### config.mk
export PLATFORM = asap7
export DESIGN_NAME = seq_divider_flat
export DESIGN_NICKNAME = d
export VERILOG_FILES = /design/src/rtl/seq_divider_if.sv /design/src/rtl/seq_divider.sv /design/src/flat_wrapper.sv
export SDC_FILE = /design/constraint.sdc
export NUM_CORES = 1
export LEC_CHECK = 0
export BUFFER_PORTS_ARGS = -buffer_cell BUFx2_ASAP7_75t_R
export CAP_MARGIN = 0
export CORE_MARGIN = 3
export CORE_UTILIZATION = 45
export CORNER = TC
export CTS_CLUSTER_SIZE = 28
export DETAILED_ROUTE_END_ITERATION = 7
export SLEW_MARGIN = 25
export SYNTH_ARGS = -nofsm -noshare
export SYNTH_HDL_FRONTEND = slang
export SYNTH_SLANG_ARGS = --single-unit
### constraint.sdc
# times in ps, capacitances in fF
create_clock -name clk -period 459 [get_ports clk]
set_input_delay 91.8 -clock clk [delete_from_list [all_inputs] [get_ports clk]]
set_output_delay 91.8 -clock clk [all_outputs]
set_load 2 [all_outputs]
### src/rtl/seq_divider_if.sv
// Handshake and operand/result bundle for seq_divider.
// The master side drives operands and consumes results.
interface seq_divider_if #(
   parameter int unsigned WIDTH = 8
);
   logic                 in_valid;
   logic                 in_ready;
   logic [WIDTH-1:0]     A;
   logic [WIDTH-1:0]     B;
   logic                 S;
   logic                 V;
   logic                 out_valid;
   logic                 out_ready;
   logic [2*WIDTH-1:0]   Y;
   logic [1:0]           dbz;

   modport master (
      output in_valid, A, B, S, V, out_ready,
      input  in_ready, out_valid, Y, dbz
   );

   modport slave (
      input  in_valid, A, B, S, V, out_ready,
      output in_ready, out_valid, Y, dbz
   );
endinterface

### src/rtl/seq_divider.sv
// Iterative restoring divider: scalar WIDTH-bit or two WIDTH/2-bit lanes,
// signed or unsigned, producing {R, Q} with truncation toward zero.
module seq_divider #(
   parameter int unsigned WIDTH = 8
) (
   input logic         clk,
   input logic         rst,
   seq_divider_if.slave bus
);
   localparam int unsigned H  = WIDTH / 2;
   localparam int unsigned CW = $clog2(WIDTH + 1);

   typedef enum logic [1:0] {IDLE, BUSY, FIX, DONE} state_e;

   state_e             state_q, state_d;
   logic [CW-1:0]      cnt_q, cnt_d;
   logic [WIDTH-1:0]   a_q, a_d;
   logic [WIDTH-1:0]   b_q, b_d;
   logic               v_q, v_d;
   logic [WIDTH-1:0]   quo_q, quo_d;
   logic [WIDTH-1:0]   rem_q, rem_d;
   logic [WIDTH-1:0]   div_q, div_d;
   logic [1:0]         qneg_q, qneg_d;
   logic [1:0]         rneg_q, rneg_d;
   logic [2*WIDTH-1:0] y_q, y_d;
   logic [1:0]         dbz_q, dbz_d;

   function automatic logic [H-1:0] cneg_h(input logic n, input logic [H-1:0] x);
      return n ? -x : x;
   endfunction

   function automatic logic [WIDTH-1:0] cneg_w(input logic n, input logic [WIDTH-1:0] x);
      return n ? -x : x;
   endfunction

   // Operand conditioning at acceptance
   logic               an_h, an_l, bn_h, bn_l;
   logic [WIDTH-1:0]   mag_a, mag_b;
   logic [1:0]         qneg_in, rneg_in;

   always_comb begin
      an_h = bus.S & bus.A[WIDTH-1];
      an_l = bus.S & bus.A[H-1];
      bn_h = bus.S & bus.B[WIDTH-1];
      bn_l = bus.S & bus.B[H-1];
      if (bus.V) begin
         mag_a   = {cneg_h(an_h, bus.A[WIDTH-1:H]), cneg_h(an_l, bus.A[H-1:0])};
         mag_b   = {cneg_h(bn_h, bus.B[WIDTH-1:H]), cneg_h(bn_l, bus.B[H-1:0])};
         qneg_in = {an_h ^ bn_h, an_l ^ bn_l};
         rneg_in = {an_h, an_l};
      end else begin
         mag_a   = cneg_w(an_h, bus.A);
         mag_b   = cneg_w(bn_h, bus.B);
         qneg_in = {1'b0, an_h ^ bn_h};
         rneg_in = {1'b0, an_h};
      end
   end

   // One restoring step; a zero divisor always "succeeds", which leaves the
   // dividend in the remainder and all ones in the quotient.
   logic [WIDTH:0]     sh_s, diff_s;
   logic [H:0]         sh_h, diff_h, sh_l, diff_l;
   logic [WIDTH-1:0]   step_rem, step_quo;

   always_comb begin
      sh_s   = {rem_q, quo_q[WIDTH-1]};
      diff_s = sh_s - {1'b0, div_q};
      sh_h   = {rem_q[WIDTH-1:H], quo_q[WIDTH-1]};
      diff_h = sh_h - {1'b0, div_q[WIDTH-1:H]};
      sh_l   = {rem_q[H-1:0], quo_q[H-1]};
      diff_l = sh_l - {1'b0, div_q[H-1:0]};
      if (v_q) begin
         step_rem = {diff_h[H] ? sh_h[H-1:0] : diff_h[H-1:0],
                     diff_l[H] ? sh_l[H-1:0] : diff_l[H-1:0]};
         step_quo = {quo_q[WIDTH-2:H], ~diff_h[H], quo_q[H-2:0], ~diff_l[H]};
      end else begin
         step_rem = diff_s[WIDTH] ? sh_s[WIDTH-1:0] : diff_s[WIDTH-1:0];
         step_quo = {quo_q[WIDTH-2:0], ~diff_s[WIDTH]};
      end
   end

   // Sign correction; divide-by-zero lanes bypass it
   logic [WIDTH-1:0]   qs, rs;
   logic [H-1:0]       qh, rh, ql, rl;
   logic [2*WIDTH-1:0] y_fix;
   logic [1:0]         dbz_fix;

   always_comb begin
      qs = cneg_w(qneg_q[0], quo_q);
      rs = cneg_w(rneg_q[0], rem_q);
      if (b_q == '0) begin
         qs = '1;
         rs = a_q;
      end
      qh = cneg_h(qneg_q[1], quo_q[WIDTH-1:H]);
      rh = cneg_h(rneg_q[1], rem_q[WIDTH-1:H]);
      if (b_q[WIDTH-1:H] == '0) begin
         qh = '1;
         rh = a_q[WIDTH-1:H];
      end
      ql = cneg_h(qneg_q[0], quo_q[H-1:0]);
      rl = cneg_h(rneg_q[0], rem_q[H-1:0]);
      if (b_q[H-1:0] == '0) begin
         ql = '1;
         rl = a_q[H-1:0];
      end
      if (v_q) begin
         y_fix   = {rh, rl, qh, ql};
         dbz_fix = {b_q[WIDTH-1:H] == '0, b_q[H-1:0] == '0};
      end else begin
         y_fix   = {rs, qs};
         dbz_fix = {1'b0, b_q == '0};
      end
   end

   always_comb begin
      state_d = state_q;
      cnt_d   = cnt_q;
      a_d     = a_q;
      b_d     = b_q;
      v_d     = v_q;
      quo_d   = quo_q;
      rem_d   = rem_q;
      div_d   = div_q;
      qneg_d  = qneg_q;
      rneg_d  = rneg_q;
      y_d     = y_q;
      dbz_d   = dbz_q;
      unique case (state_q)
         IDLE: if (bus.in_valid) begin
            state_d = BUSY;
            a_d     = bus.A;
            b_d     = bus.B;
            v_d     = bus.V;
            quo_d   = mag_a;
            div_d   = mag_b;
            rem_d   = '0;
            qneg_d  = qneg_in;
            rneg_d  = rneg_in;
            cnt_d   = bus.V ? CW'(H) : CW'(WIDTH);
         end
         // The trailing cnt==0 cycle pads BUSY so latency is N+2 edges.
         BUSY: if (cnt_q == '0) begin
            state_d = FIX;
         end else begin
            cnt_d = cnt_q - CW'(1);
            rem_d = step_rem;
            quo_d = step_quo;
         end
         FIX: begin
            y_d     = y_fix;
            dbz_d   = dbz_fix;
            state_d = DONE;
         end
         DONE: if (bus.out_ready) state_d = IDLE;
         default: state_d = IDLE;
      endcase
   end

   always_ff @(posedge clk) begin
      if (rst) begin
         state_q <= IDLE;
         cnt_q   <= '0;
         a_q     <= '0;
         b_q     <= '0;
         v_q     <= 1'b0;
         quo_q   <= '0;
         rem_q   <= '0;
         div_q   <= '0;
         qneg_q  <= '0;
         rneg_q  <= '0;
         y_q     <= '0;
         dbz_q   <= '0;
      end else begin
         state_q <= state_d;
         cnt_q   <= cnt_d;
         a_q     <= a_d;
         b_q     <= b_d;
         v_q     <= v_d;
         quo_q   <= quo_d;
         rem_q   <= rem_d;
         div_q   <= div_d;
         qneg_q  <= qneg_d;
         rneg_q  <= rneg_d;
         y_q     <= y_d;
         dbz_q   <= dbz_d;
      end
   end

   assign bus.in_ready  = (state_q == IDLE);
   assign bus.out_valid = (state_q == DONE);
   assign bus.Y         = y_q;
   assign bus.dbz       = dbz_q;
endmodule

### src/flat_wrapper.sv
// flat-port wrapper written by rule: the top's interface ports become plain ports
module seq_divider_flat 
#(
   parameter int unsigned WIDTH = 8
)
  (clk, rst, bus_in_valid, bus_A, bus_B, bus_S, bus_V, bus_out_ready, bus_in_ready, bus_out_valid, bus_Y, bus_dbz);
  seq_divider_if #(.WIDTH(WIDTH)) bus_i ();
  input logic clk;
  input logic rst;
  input wire logic [$bits(bus_i.in_valid)-1:0] bus_in_valid;
  input wire logic [$bits(bus_i.A)-1:0] bus_A;
  input wire logic [$bits(bus_i.B)-1:0] bus_B;
  input wire logic [$bits(bus_i.S)-1:0] bus_S;
  input wire logic [$bits(bus_i.V)-1:0] bus_V;
  input wire logic [$bits(bus_i.out_ready)-1:0] bus_out_ready;
  output wire logic [$bits(bus_i.in_ready)-1:0] bus_in_ready;
  output wire logic [$bits(bus_i.out_valid)-1:0] bus_out_valid;
  output wire logic [$bits(bus_i.Y)-1:0] bus_Y;
  output wire logic [$bits(bus_i.dbz)-1:0] bus_dbz;
  assign bus_i.in_valid = bus_in_valid;
  assign bus_i.A = bus_A;
  assign bus_i.B = bus_B;
  assign bus_i.S = bus_S;
  assign bus_i.V = bus_V;
  assign bus_i.out_ready = bus_out_ready;
  assign bus_in_ready = bus_i.in_ready;
  assign bus_out_valid = bus_i.out_valid;
  assign bus_Y = bus_i.Y;
  assign bus_dbz = bus_i.dbz;
  seq_divider #(.WIDTH(WIDTH)) u_core (.clk(clk), .rst(rst), .bus(bus_i));
endmodule
==> results.yml, run 1 <==
detailed_routing:
  drcViolationCount: 0
  vias_per_cell: 7.58
  routed_wl_mm: 1.62
  firstDrtPassIters: 6
  first_iter_violations: 151
  wl_per_cell_um: 2.30
  via_count: 5324
  ant_nets: 0
logic_synthesis:
  yosysWarnings: 1
  avgSynthCellArea_um2: 0.125
  ys.flop_type: "DFFHQNx1"
  yosysTopAreaCellShare_pct: 27.1
  yosysUniqueCellTypes: 48
  yosysTopAreaCell: "DFFHQNx1"
  yosys-top-cells-area: "DFFHQNx1 27%, OA211x2 8.6%, XNOR2x2 5.7%"
  synth.ff_latch_count: 68
  synth_async_sr_flop_share_pct: 0
  yosysSeqAreaShare_pct: 27.1
  syn_inst: 586
  synth_area_um2: 73.3
  synth_nets: 611
clocking:
  cts_sinks: 68
  cts_buffers: 9
  cts_resized: 0
  postCtsHoldBufs: 0
  tritoncts: "built"
  cts_setup_buffers: 0
  path_clk_slew_ps: 24
  insertion_delay_ps: 65
  h-tree-depth: 3
  clk_path_buf_depth: 2
  cts_root_buffer: "BUFx4"
power:
  power.density_nw_per_um2: 8910
  ir_worst_vdd_mv: 2.53
  p_leak_nw: 70.6
die:
  io-pin-count: 42
  die_w_um: 18.8
  die_y_um: 18.8
  rows: 46
  die_area_um2: 352
  start_util_pct: 46.5
  core_area_um2: 158
finish:
  fin_nets: 630
  area_growth_pct: 6.53
  n_fill_cell: 831
  fin_cells: 702
  layout-drive-gt1-share_pct: 43.4
  num_antenna_cells: 0
  post-route-cell-area_um2: 78.0
setup_path:
  arrival_ps: 463
  cp-startpoint: "u_core.div_q[4]$_SDFFE_PP0P_"
  cp-end-kind: "flip-flop"
  crit_fanout: 7
  r2r_start: "u_core.div_q[4]$_SDFFE_PP0P_"
  crit_type: "flip-flop to flip-flop"
  crit_path_start_kind: "flip-flop"
  required_ps: 520
grt:
  grtUsageTotal_pct: 5.55
  grt_max_degree: 51
  overflow: 0
  grt_pass1_wl_mm: 2.49
  grt_pass1_vias: 4571
sta:
  fmax_mhz: 2490
  postLayoutSetupSlackWorst_ps: 56.9
  finalSetupTns_ps: 0
  fin_crit_sh_pct: 87.6
  max-slew-margin-rel_pct: 50.7
  worst_pin_slew_ps: 158
  finalCriticalPeriod_ps: 402
  rsz0062_at_grt: "no"
  hold_viol_final: 0
  setup_viol: 0
  drv_slew: 0
  finClkSkew_ps: 4.24
job:
  cap_viol_max_count: 0
placed_design:
  dp_hpwl_mm: 1.23
  dpl_cell_area_um2: 75.4
  gp_congestion: 0.569
  place_ws_ps: 63.4
  portBuffers: 41
  dp.cells: 686
hold_path:
  hold_class: "flip-flop to flip-flop"
  hp-start: "u_core.a_q[0]$_SDFFE_PP0P_"
run_status:
  status: "complete, no violations"
## Yosys cell counts, types with 2 or more instances
cell type,n
AND2x2,35
AND3x1,21
AND4x1,10
AO21x1,41
AO221x1,9
AO221x2,2
AO22x1,5
AO31x2,2
AO32x1,11
AOI211x1,8
AOI21x1,5
AOI22x1,2
BUFx12f,2
BUFx2,26
BUFx3,5
BUFx6f,3
BUFx8,5
DFFHQNx1,68
FAx1,3
INVx1,52
INVx2,4
MAJx2,5
NAND2x1,38
NAND3x1,4
NOR2x1,23
OA211x2,54
OA21x2,29
OA222x2,2
OAI21x1,11
OR2x2,17
OR3x1,23
OR4x1,3
XNOR2x1,6
XNOR2x2,26
XOR2x2,13
## worst max-delay path, cell delays in order, from the launching register on
cell      delay (ps)
DFFHQNx1          74
INVx1             35
AND2x2            33
FAx1              26
MAJx2             38
MAJx2             30
XNOR2x1           34
AND2x2            33
XNOR2x2           34
AO32x1            29
OA211x2           32
## worst paths after layout
path,end,slack (ps),cells past startpoint
hold / removal,u_core.bus.Y[8]$_SDFFE_PP0P_,55,1
setup reg to reg,u_core.rem_q[4]$_SDFFE_PP0P_,57,10
setup / recovery,u_core.rem_q[4]$_SDFFE_PP0P_,57,10
hold reg to reg,u_core.bus.Y[8]$_SDFFE_PP0P_,55,1
## cells in the final DEF (no fill, tap or decap), drive strengths merged
master,instances
OR4,3
OR2,17
OR3,23
AO32,12
AO221,11
OAI21,11
FA,3
NAND3,4
INV,60
NOR2,23
AND5,1
OAI22,1
AOI211,8
OA21,29
AND3,21
AND2,37
MAJ,6
AO31,2
XNOR2,32
AOI22,2
AND4,11
NAND2,38
XOR2,13
OA31,1
OA211,54
DFFHQN,68
OA222,2
AOI21,5
BUF,66
AO22,5
AO21,41
## layout make-up
cell class | instances | area [um2] | area share, %
clock buffers | 15 | 2.52 | 3.23
multi-input cells | 416 | 46.3 | 59.3
inverters | 59 | 2.77 | 3.55
repair buffers | 51 | 3.86 | 4.95
clock inverters | 1 | 0.117 | 0.149
flip-flops and latches | 68 | 19.8 | 25.4
well taps | 92 | 2.68 | 3.44
## state kept, by name, indices dropped and copies added (netlist names), 2 cells and up
register and cells:
u_core.bus.dbz 2, u_core.cnt_q 4, u_core.quo_q 8, u_core.rneg_q 2
u_core.rem_q 8, u_core.bus.Y 16, u_core.state_q 2, u_core.qneg_q 2
u_core.div_q 8, u_core.a_q 8, u_core.b_q 7
## report_power, final
group	leakage, nW	switching (mW)	internal [mW]
combinational	51.6	0.134	0.144
sequential	15.2	0.0279	0.209
clock	3.72	0.0703	0.111
## cells by family after synthesis
group / count (synthesis) / synth area share (%)
AO/OA/AOI/OAI: 184 / 29.1
XOR/XNOR: 45 / 9.97
adder cells (fa/ha/maj): 9 / 1.93
buffers and inverters: 102 / 9.79
flip-flops: 68 / 27.1
AND/OR/NAND/NOR: 178 / 22.2
## routing by layer
| layer | track usage, % | wire length [um] | vias to the layer above |
|---|---|---|---|
| M7 | 0 | 0 | - |
| M6 | 0 | 0 | 0 |
| M5 | 1.11 | 26 | 0 |
| M4 | 2.52 | 175 | 32 |
| M3 | 9.96 | 706 | 290 |
| M2 | 13.4 | 709 | 2926 |
| M1 | - | - | 2076 |
## stage by stage
step / utilization, % / hold WS (ps) / power, mW
floorplan: - / 53.4 / 0.494
global placement: 47.8 / 55.6 / 0.519
detailed placement: 47.8 / 55.5 / 0.521
CTS: 49.5 / 55.6 / 0.697
global route: 49.5 / 57.4 / 0.717
finish: 49.5 / 55.1 / 0.696
Note: power is estimated with default switching activity, not from simulation.
==> inputs of run 2 (changes only) <==
--- a/config.mk
+++ b/config.mk
@@ -8,10 +8,11 @@
 export BUFFER_PORTS_ARGS = -buffer_cell BUFx2_ASAP7_75t_R
 export CAP_MARGIN = 0
 export CORE_MARGIN = 3
-export CORE_UTILIZATION = 45
+export CORE_UTILIZATION = 60
 export CORNER = TC
 export CTS_CLUSTER_SIZE = 28
 export DETAILED_ROUTE_END_ITERATION = 7
+export PLACE_DENSITY = 0.81
 export SLEW_MARGIN = 25
 export SYNTH_ARGS = -nofsm -noshare
 export SYNTH_HDL_FRONTEND = slang
==> results.yml, run 2 (synthesis results as in run 1) <==
clocking:
  postCtsHoldBufs: 0
  insertion_delay_ps: 63
  h-tree-depth: 3
  path_clk_slew_ps: 22
  cts_setup_buffers: 0
  cts_root_buffer: "BUFx4"
  cts_buffers: 9
  clk_path_buf_depth: 2
  cts_resized: 0
  cts_sinks: 68
  tritoncts: "built"
grt:
  grtUsageTotal_pct: 6.30
  grt_pass1_wl_mm: 2.39
  grt_pass1_vias: 4693
  grt_max_degree: 51
  overflow: 0
setup_path:
  reg2reg_depth: 10
  crit_fanout: 7
  required_ps: 519
  rr_endpoint: "u_core.rem_q[4]$_SDFFE_PP0P_"
  r2r_start: "u_core.div_q[4]$_SDFFE_PP0P_"
  arrival_ps: 465
  crit_path_start_kind: "flip-flop"
  crit_type: "flip-flop to flip-flop"
  worst-r2r-setup-slack_ps: 54
  cp-end-kind: "flip-flop"
die:
  start_util_pct: 61.6
  die_w_um: 17.1
  die_area_um2: 291
  io-pin-count: 42
  core_area_um2: 119
  rows: 40
  die_y_um: 17.1
detailed_routing:
  vias_per_cell: 7.99
  wl_per_cell_um: 2.21
  firstDrtPassIters: 4
  ant_nets: 0
  first_iter_violations: 186
  drcViolationCount: 0
  via_count: 5486
  routed_wl_mm: 1.52
sta:
  drv_slew: 0
  worst_pin_slew_ps: 153
  hold_viol_final: 0
  finalCriticalPeriod_ps: 405
  fin_crit_sh_pct: 88.2
  max-slew-margin-rel_pct: 52.2
  fmax_mhz: 2470
  finClkSkew_ps: 3.58
  setup_viol: 0
  rsz0062_at_grt: "no"
  finalSetupTns_ps: 0
finish:
  final_util_pct: 64.5
  area_growth_pct: 4.76
  layout-drive-gt1-share_pct: 43.2
  num_antenna_cells: 0
  fin_nets: 629
  layout_commonest_cell: "DFFHQNx1"
  final_cell_mix: "68 x DFFHQNx1, 54 x OA211x2, 52 x INVx1"
  post-route-cell-area_um2: 76.7
  largest_reg_flops: 16
placed_design:
  dp_hpwl_mm: 1.16
  portBuffers: 41
  dpl_cell_area_um2: 75.0
  gp_congestion: 0.590
power:
  ir_worst_vdd_mv: 3.48
  p_leak_nw: 69.0
  power.density_nw_per_um2: 8390
  power_mw: 0.644
hold_path:
  hp-start: "u_core.a_q[0]$_SDFFE_PP0P_"
  min_delay_path_depth: 1
  holdPathEnd: "u_core.bus.Y[8]$_SDFFE_PP0P_"
  hold_class: "flip-flop to flip-flop"
job:
  cap_viol_max_count: 0
run_status:
  status: "complete, no violations"
[run 2: cell types whose count changed in the layout (fill, tap and decap cells not counted)]
| cell | delta |
|---|---|
| BUFx10 | -3 |
| BUFx4f | +2 |
| BUFx2 | +1 |
| BUFx24 | -1 |
| BUFx3 | -1 |
| INVx6 | -1 |
[run 2: how the worst max path moves through the flow]
stage / from / endpoint / slack (ps) / cells after the start
floorplan: u_core.div_q[4]$_SDFFE_PP0P_ / u_core.rem_q[4]$_SDFFE_PP0P_ / 84 / 10
global placement: u_core.div_q[4]$_SDFFE_PP0P_ / u_core.rem_q[4]$_SDFFE_PP0P_ / 70 / 10
detailed placement: u_core.div_q[0]$_SDFFE_PP0P_ / u_core.rem_q[7]$_SDFFE_PP0P_ / 61 / 10
CTS: u_core.div_q[4]$_SDFFE_PP0P_ / u_core.rem_q[4]$_SDFFE_PP0P_ / 59 / 10
global route: u_core.div_q[0]$_SDFFE_PP0P_ / u_core.rem_q[7]$_SDFFE_PP0P_ / 47 / 10
finish: u_core.div_q[4]$_SDFFE_PP0P_ / u_core.rem_q[4]$_SDFFE_PP0P_ / 54 / 10
[run 2: worst max-delay path, stage by stage, from the launching register on]
cell,delay [ps]
DFFHQNx1,74
INVx1,35
AND2x2,33
FAx1,27
MAJx2,38
MAJx2,30
XNOR2x1,35
AND2x2,33
XNOR2x2,34
AO32x1,30
OA211x2,32
[run 2: where the power goes]
| group | internal, mW | total [mW] | switching (mW) | leakage [nW] |
|---|---|---|---|---|
| Clock | 0.0708 | 0.132 | 0.0613 | 2.27 |
| Sequential | 0.209 | 0.237 | 0.0284 | 15.2 |
| Combinational | 0.143 | 0.275 | 0.131 | 51.6 |
| Total | 0.423 | 0.644 | 0.221 | 69.0 |
[run 2: final cells by class]
class / instances / area [um2]
inverter: 59 / 2.77
fill: 639 / 42.2
clock buffer: 14 / 1.78
multi-input combinational: 416 / 46.3
sequential: 68 / 19.8
timing repair buffer: 50 / 3.78
tap: 80 / 2.33
[run 2: through the flow]
stage	instances	hold WS (ps)	setup slack [ps]
after CTS	687	55.8	59.0
after floorplan	586	53.4	84.4
final	687	56.0	54.0
after global routing	687	57.4	47.2
after detailed placement	673	55.5	61.3
after global placement	673	55.0	70.2
[run 2: layer usage]
| layer | global-route usage [%] | wire length [um] | vias up |
|---|---|---|---|
| M3 | 11.5 | 691 | 394 |
| M4 | 2.81 | 231 | 41 |
| M2 | 14.8 | 562 | 2978 |
| M7 | 0 | 0 | - |
| M6 | 0 | 0 | 0 |
| M1 | - | - | 2073 |
| M5 | 1.66 | 35 | 0 |
==> inputs of run 3 (changes only) <==
--- a/config.mk
+++ b/config.mk
@@ -8,11 +8,11 @@
 export BUFFER_PORTS_ARGS = -buffer_cell BUFx2_ASAP7_75t_R
 export CAP_MARGIN = 0
 export CORE_MARGIN = 3
-export CORE_UTILIZATION = 60
+export CORE_UTILIZATION = 55
 export CORNER = TC
 export CTS_CLUSTER_SIZE = 28
 export DETAILED_ROUTE_END_ITERATION = 7
-export PLACE_DENSITY = 0.81
+export PLACE_DENSITY = 0.79
 export SLEW_MARGIN = 25
 export SYNTH_ARGS = -nofsm -noshare
 export SYNTH_HDL_FRONTEND = slang
==> constraint.sdc (replaced) <==
# times in ps, capacitances in fF
create_clock -name clk -period 350 [get_ports clk]
set_input_delay 70 -clock clk [delete_from_list [all_inputs] [get_ports clk]]
set_output_delay 70 -clock clk [all_outputs]
set_load 2 [all_outputs]
==> results.yml, run 3 (synthesis results as in run 1) <==
sta:
  drv_slew: 0
  max-slew-margin-rel_pct: 50.8
  hold_viol_final: 0
  fmax_mhz: 2760
  worst_pin_slew_ps: 157
  finalCriticalPeriod_ps: 362
  whs_ps: 39.7
  postLayoutSetupSlackWorst_ps: -11.9
  setup_viol: 7
  fin_crit_sh_pct: 103
  finClkSkew_ps: 3.99
  finalSetupTns_ps: -28.3
  rsz0062_at_grt: "yes"
job:
  cap_viol_max_count: 0
die:
  start_util_pct: 57.5
  core_area_um2: 127
  die_area_um2: 308
  die_y_um: 17.5
  die_w_um: 17.5
  rows: 41
  io-pin-count: 42
placed_design:
  dp_hpwl_mm: 1.25
  portBuffers: 41
  gp_congestion: 0.575
setup_path:
  crit_type: "flip-flop to flip-flop"
  crit_path_start_kind: "flip-flop"
  critPathTopFamily: "compound AO/OA/AOI/OAI gates"
  rr_endpoint: "u_core.rem_q[0]$_SDFFE_PP0P_"
  crit_fanout: 4
  cp_common_cell: "AO21x1"
  required_ps: 411
  r2r_start: "u_core.div_q[0]$_SDFFE_PP0P_"
  crit_chain: "INVx2, AND2x4, FAx1, OR2x2, AO221x1, AND3x1, OA21x2, XNOR2x2, AO21x1, AO21x1, OA211x2"
  crit_buf_inv: 1
  critPathMaxStageDelay_ps: 60
  arrival_ps: 423
  crit_slowest_cell: "DFFHQNx1"
  cp-end-kind: "flip-flop"
  worst-r2r-setup-slack_ps: -12
  reg2reg_depth: 11
clocking:
  path_clk_slew_ps: 23
  cts_sinks: 68
  clk_path_buf_depth: 2
  tritoncts: "built"
  cts_buffers: 9
  insertion_delay_ps: 64
  h-tree-depth: 3
  cts_root_buffer: "BUFx4"
detailed_routing:
  firstDrtPassIters: 4
  drcViolationCount: 0
  ant_nets: 0
  first_iter_violations: 198
  via_count: 5626
  wl_per_cell_um: 2.21
  routed_wl_mm: 1.63
  vias_per_cell: 7.63
finish:
  largest_reg_flops: 16
  area_growth_pct: 11.2
  num_antenna_cells: 0
  final_cell_mix: "67 x DFFHQNx1, 54 x OA211x2, 52 x BUFx3"
  fin_nets: 675
  layout-drive-gt1-share_pct: 48.1
  final_util_pct: 64.0
  layout_commonest_cell: "DFFHQNx1"
grt:
  overflow: 0
  grtUsageTotal_pct: 6.37
  grt_pass1_wl_mm: 2.54
  grt_pass1_vias: 5090
  grt_max_degree: 38
power:
  ir_worst_vdd_mv: 3.09
  clockPowerShare_pct: 20.4
  p_comb_share_pct: 45.9
  power.density_nw_per_um2: 11100
  p_leak_nw: 76.8
  swShare_pct: 34.3
  p_seq_share_pct: 33.7
  intPower_mw: 0.592
  switchingPower_mw: 0.310
run_status:
  status: "complete, but fails checks"
  violations: "negative setup slack"
hold_path:
  holdPathEnd: "u_core.a_q[4]$_SDFFE_PP0P_"
  hp-start: "bus_A[4]"
  min_delay_path_depth: 2
  hold_class: "input pin to flip-flop"
## run 3: cell count changes in the layout (fill, tap and decap cells not counted), moves of 2 or more
cell / delta
INVx2: +2
BUFx3: +43
BUFx10: +3
AND2x4: +3
BUFx6f: +3
AND2x2: -3
INVx1: -2
## run 3: worst max path at each step
stage                                  from                           end  slack, ps  cells past startpoint
2_1_floorplan  u_core.div_q[4]$_SDFFE_PP0P_  u_core.rem_q[4]$_SDFFE_PP0P_        -13                     10
3_3_place_gp   u_core.div_q[0]$_SDFFE_PP0P_  u_core.rem_q[7]$_SDFFE_PP0P_        -10                     10
3_5_place_dp   u_core.div_q[0]$_SDFFE_PP0P_  u_core.rem_q[7]$_SDFFE_PP0P_        -16                     10
4_1_cts        u_core.div_q[0]$_SDFFE_PP0P_  u_core.rem_q[0]$_SDFFE_PP0P_        -12                     11
5_1_grt        u_core.div_q[0]$_SDFFE_PP0P_  u_core.rem_q[0]$_SDFFE_PP0P_        -24                     11
6_report       u_core.div_q[0]$_SDFFE_PP0P_  u_core.rem_q[0]$_SDFFE_PP0P_        -12                     11
## run 3: power groups by stage
stage,Sequential [mW],Combinational (mW),Clock [mW]
CTS,0.304,0.407,0.183
finish,0.304,0.414,0.184
detailed placement,0.314,0.398,0
global placement,0.313,0.394,0
floorplan,0.303,0.346,0
global route,0.306,0.431,0.191
## run 3: area by class of cell
class	instances	area [um2]
timing repair buffer	96	7.98
fill	655	45.9
tap	82	2.39
multi-input combinational	416	46.5
clock buffer	15	1.84
inverter	59	2.80
clock inverter	1	0.102
sequential	68	19.8
## run 3: routing by layer
metal	track usage, %	wire, um
M7	0	0
M6	0	0
M5	1.10	20
M4	2.75	202
M3	12.7	796
M2	14.3	610
## run 3: repair_timing
item	CTS	global route
hold buffers	0	0
resized for setup	1	2
setup buffers	5	4
endpoints found under the setup margin	9	13
pin swaps	10	11
## run 3: metrics by stage
step | cell area [um2] | instances | worst slack [ps] | total power, mW
global placement | 78.6 | 712 | -10.5 | 0.706
finish | 81.5 | 737 | -11.9 | 0.902
global route | 81.5 | 737 | -24.0 | 0.928
floorplan | 73.4 | 586 | -13.2 | 0.649
CTS | 81.0 | 733 | -11.7 | 0.894
detailed placement | 78.6 | 712 | -15.9 | 0.712
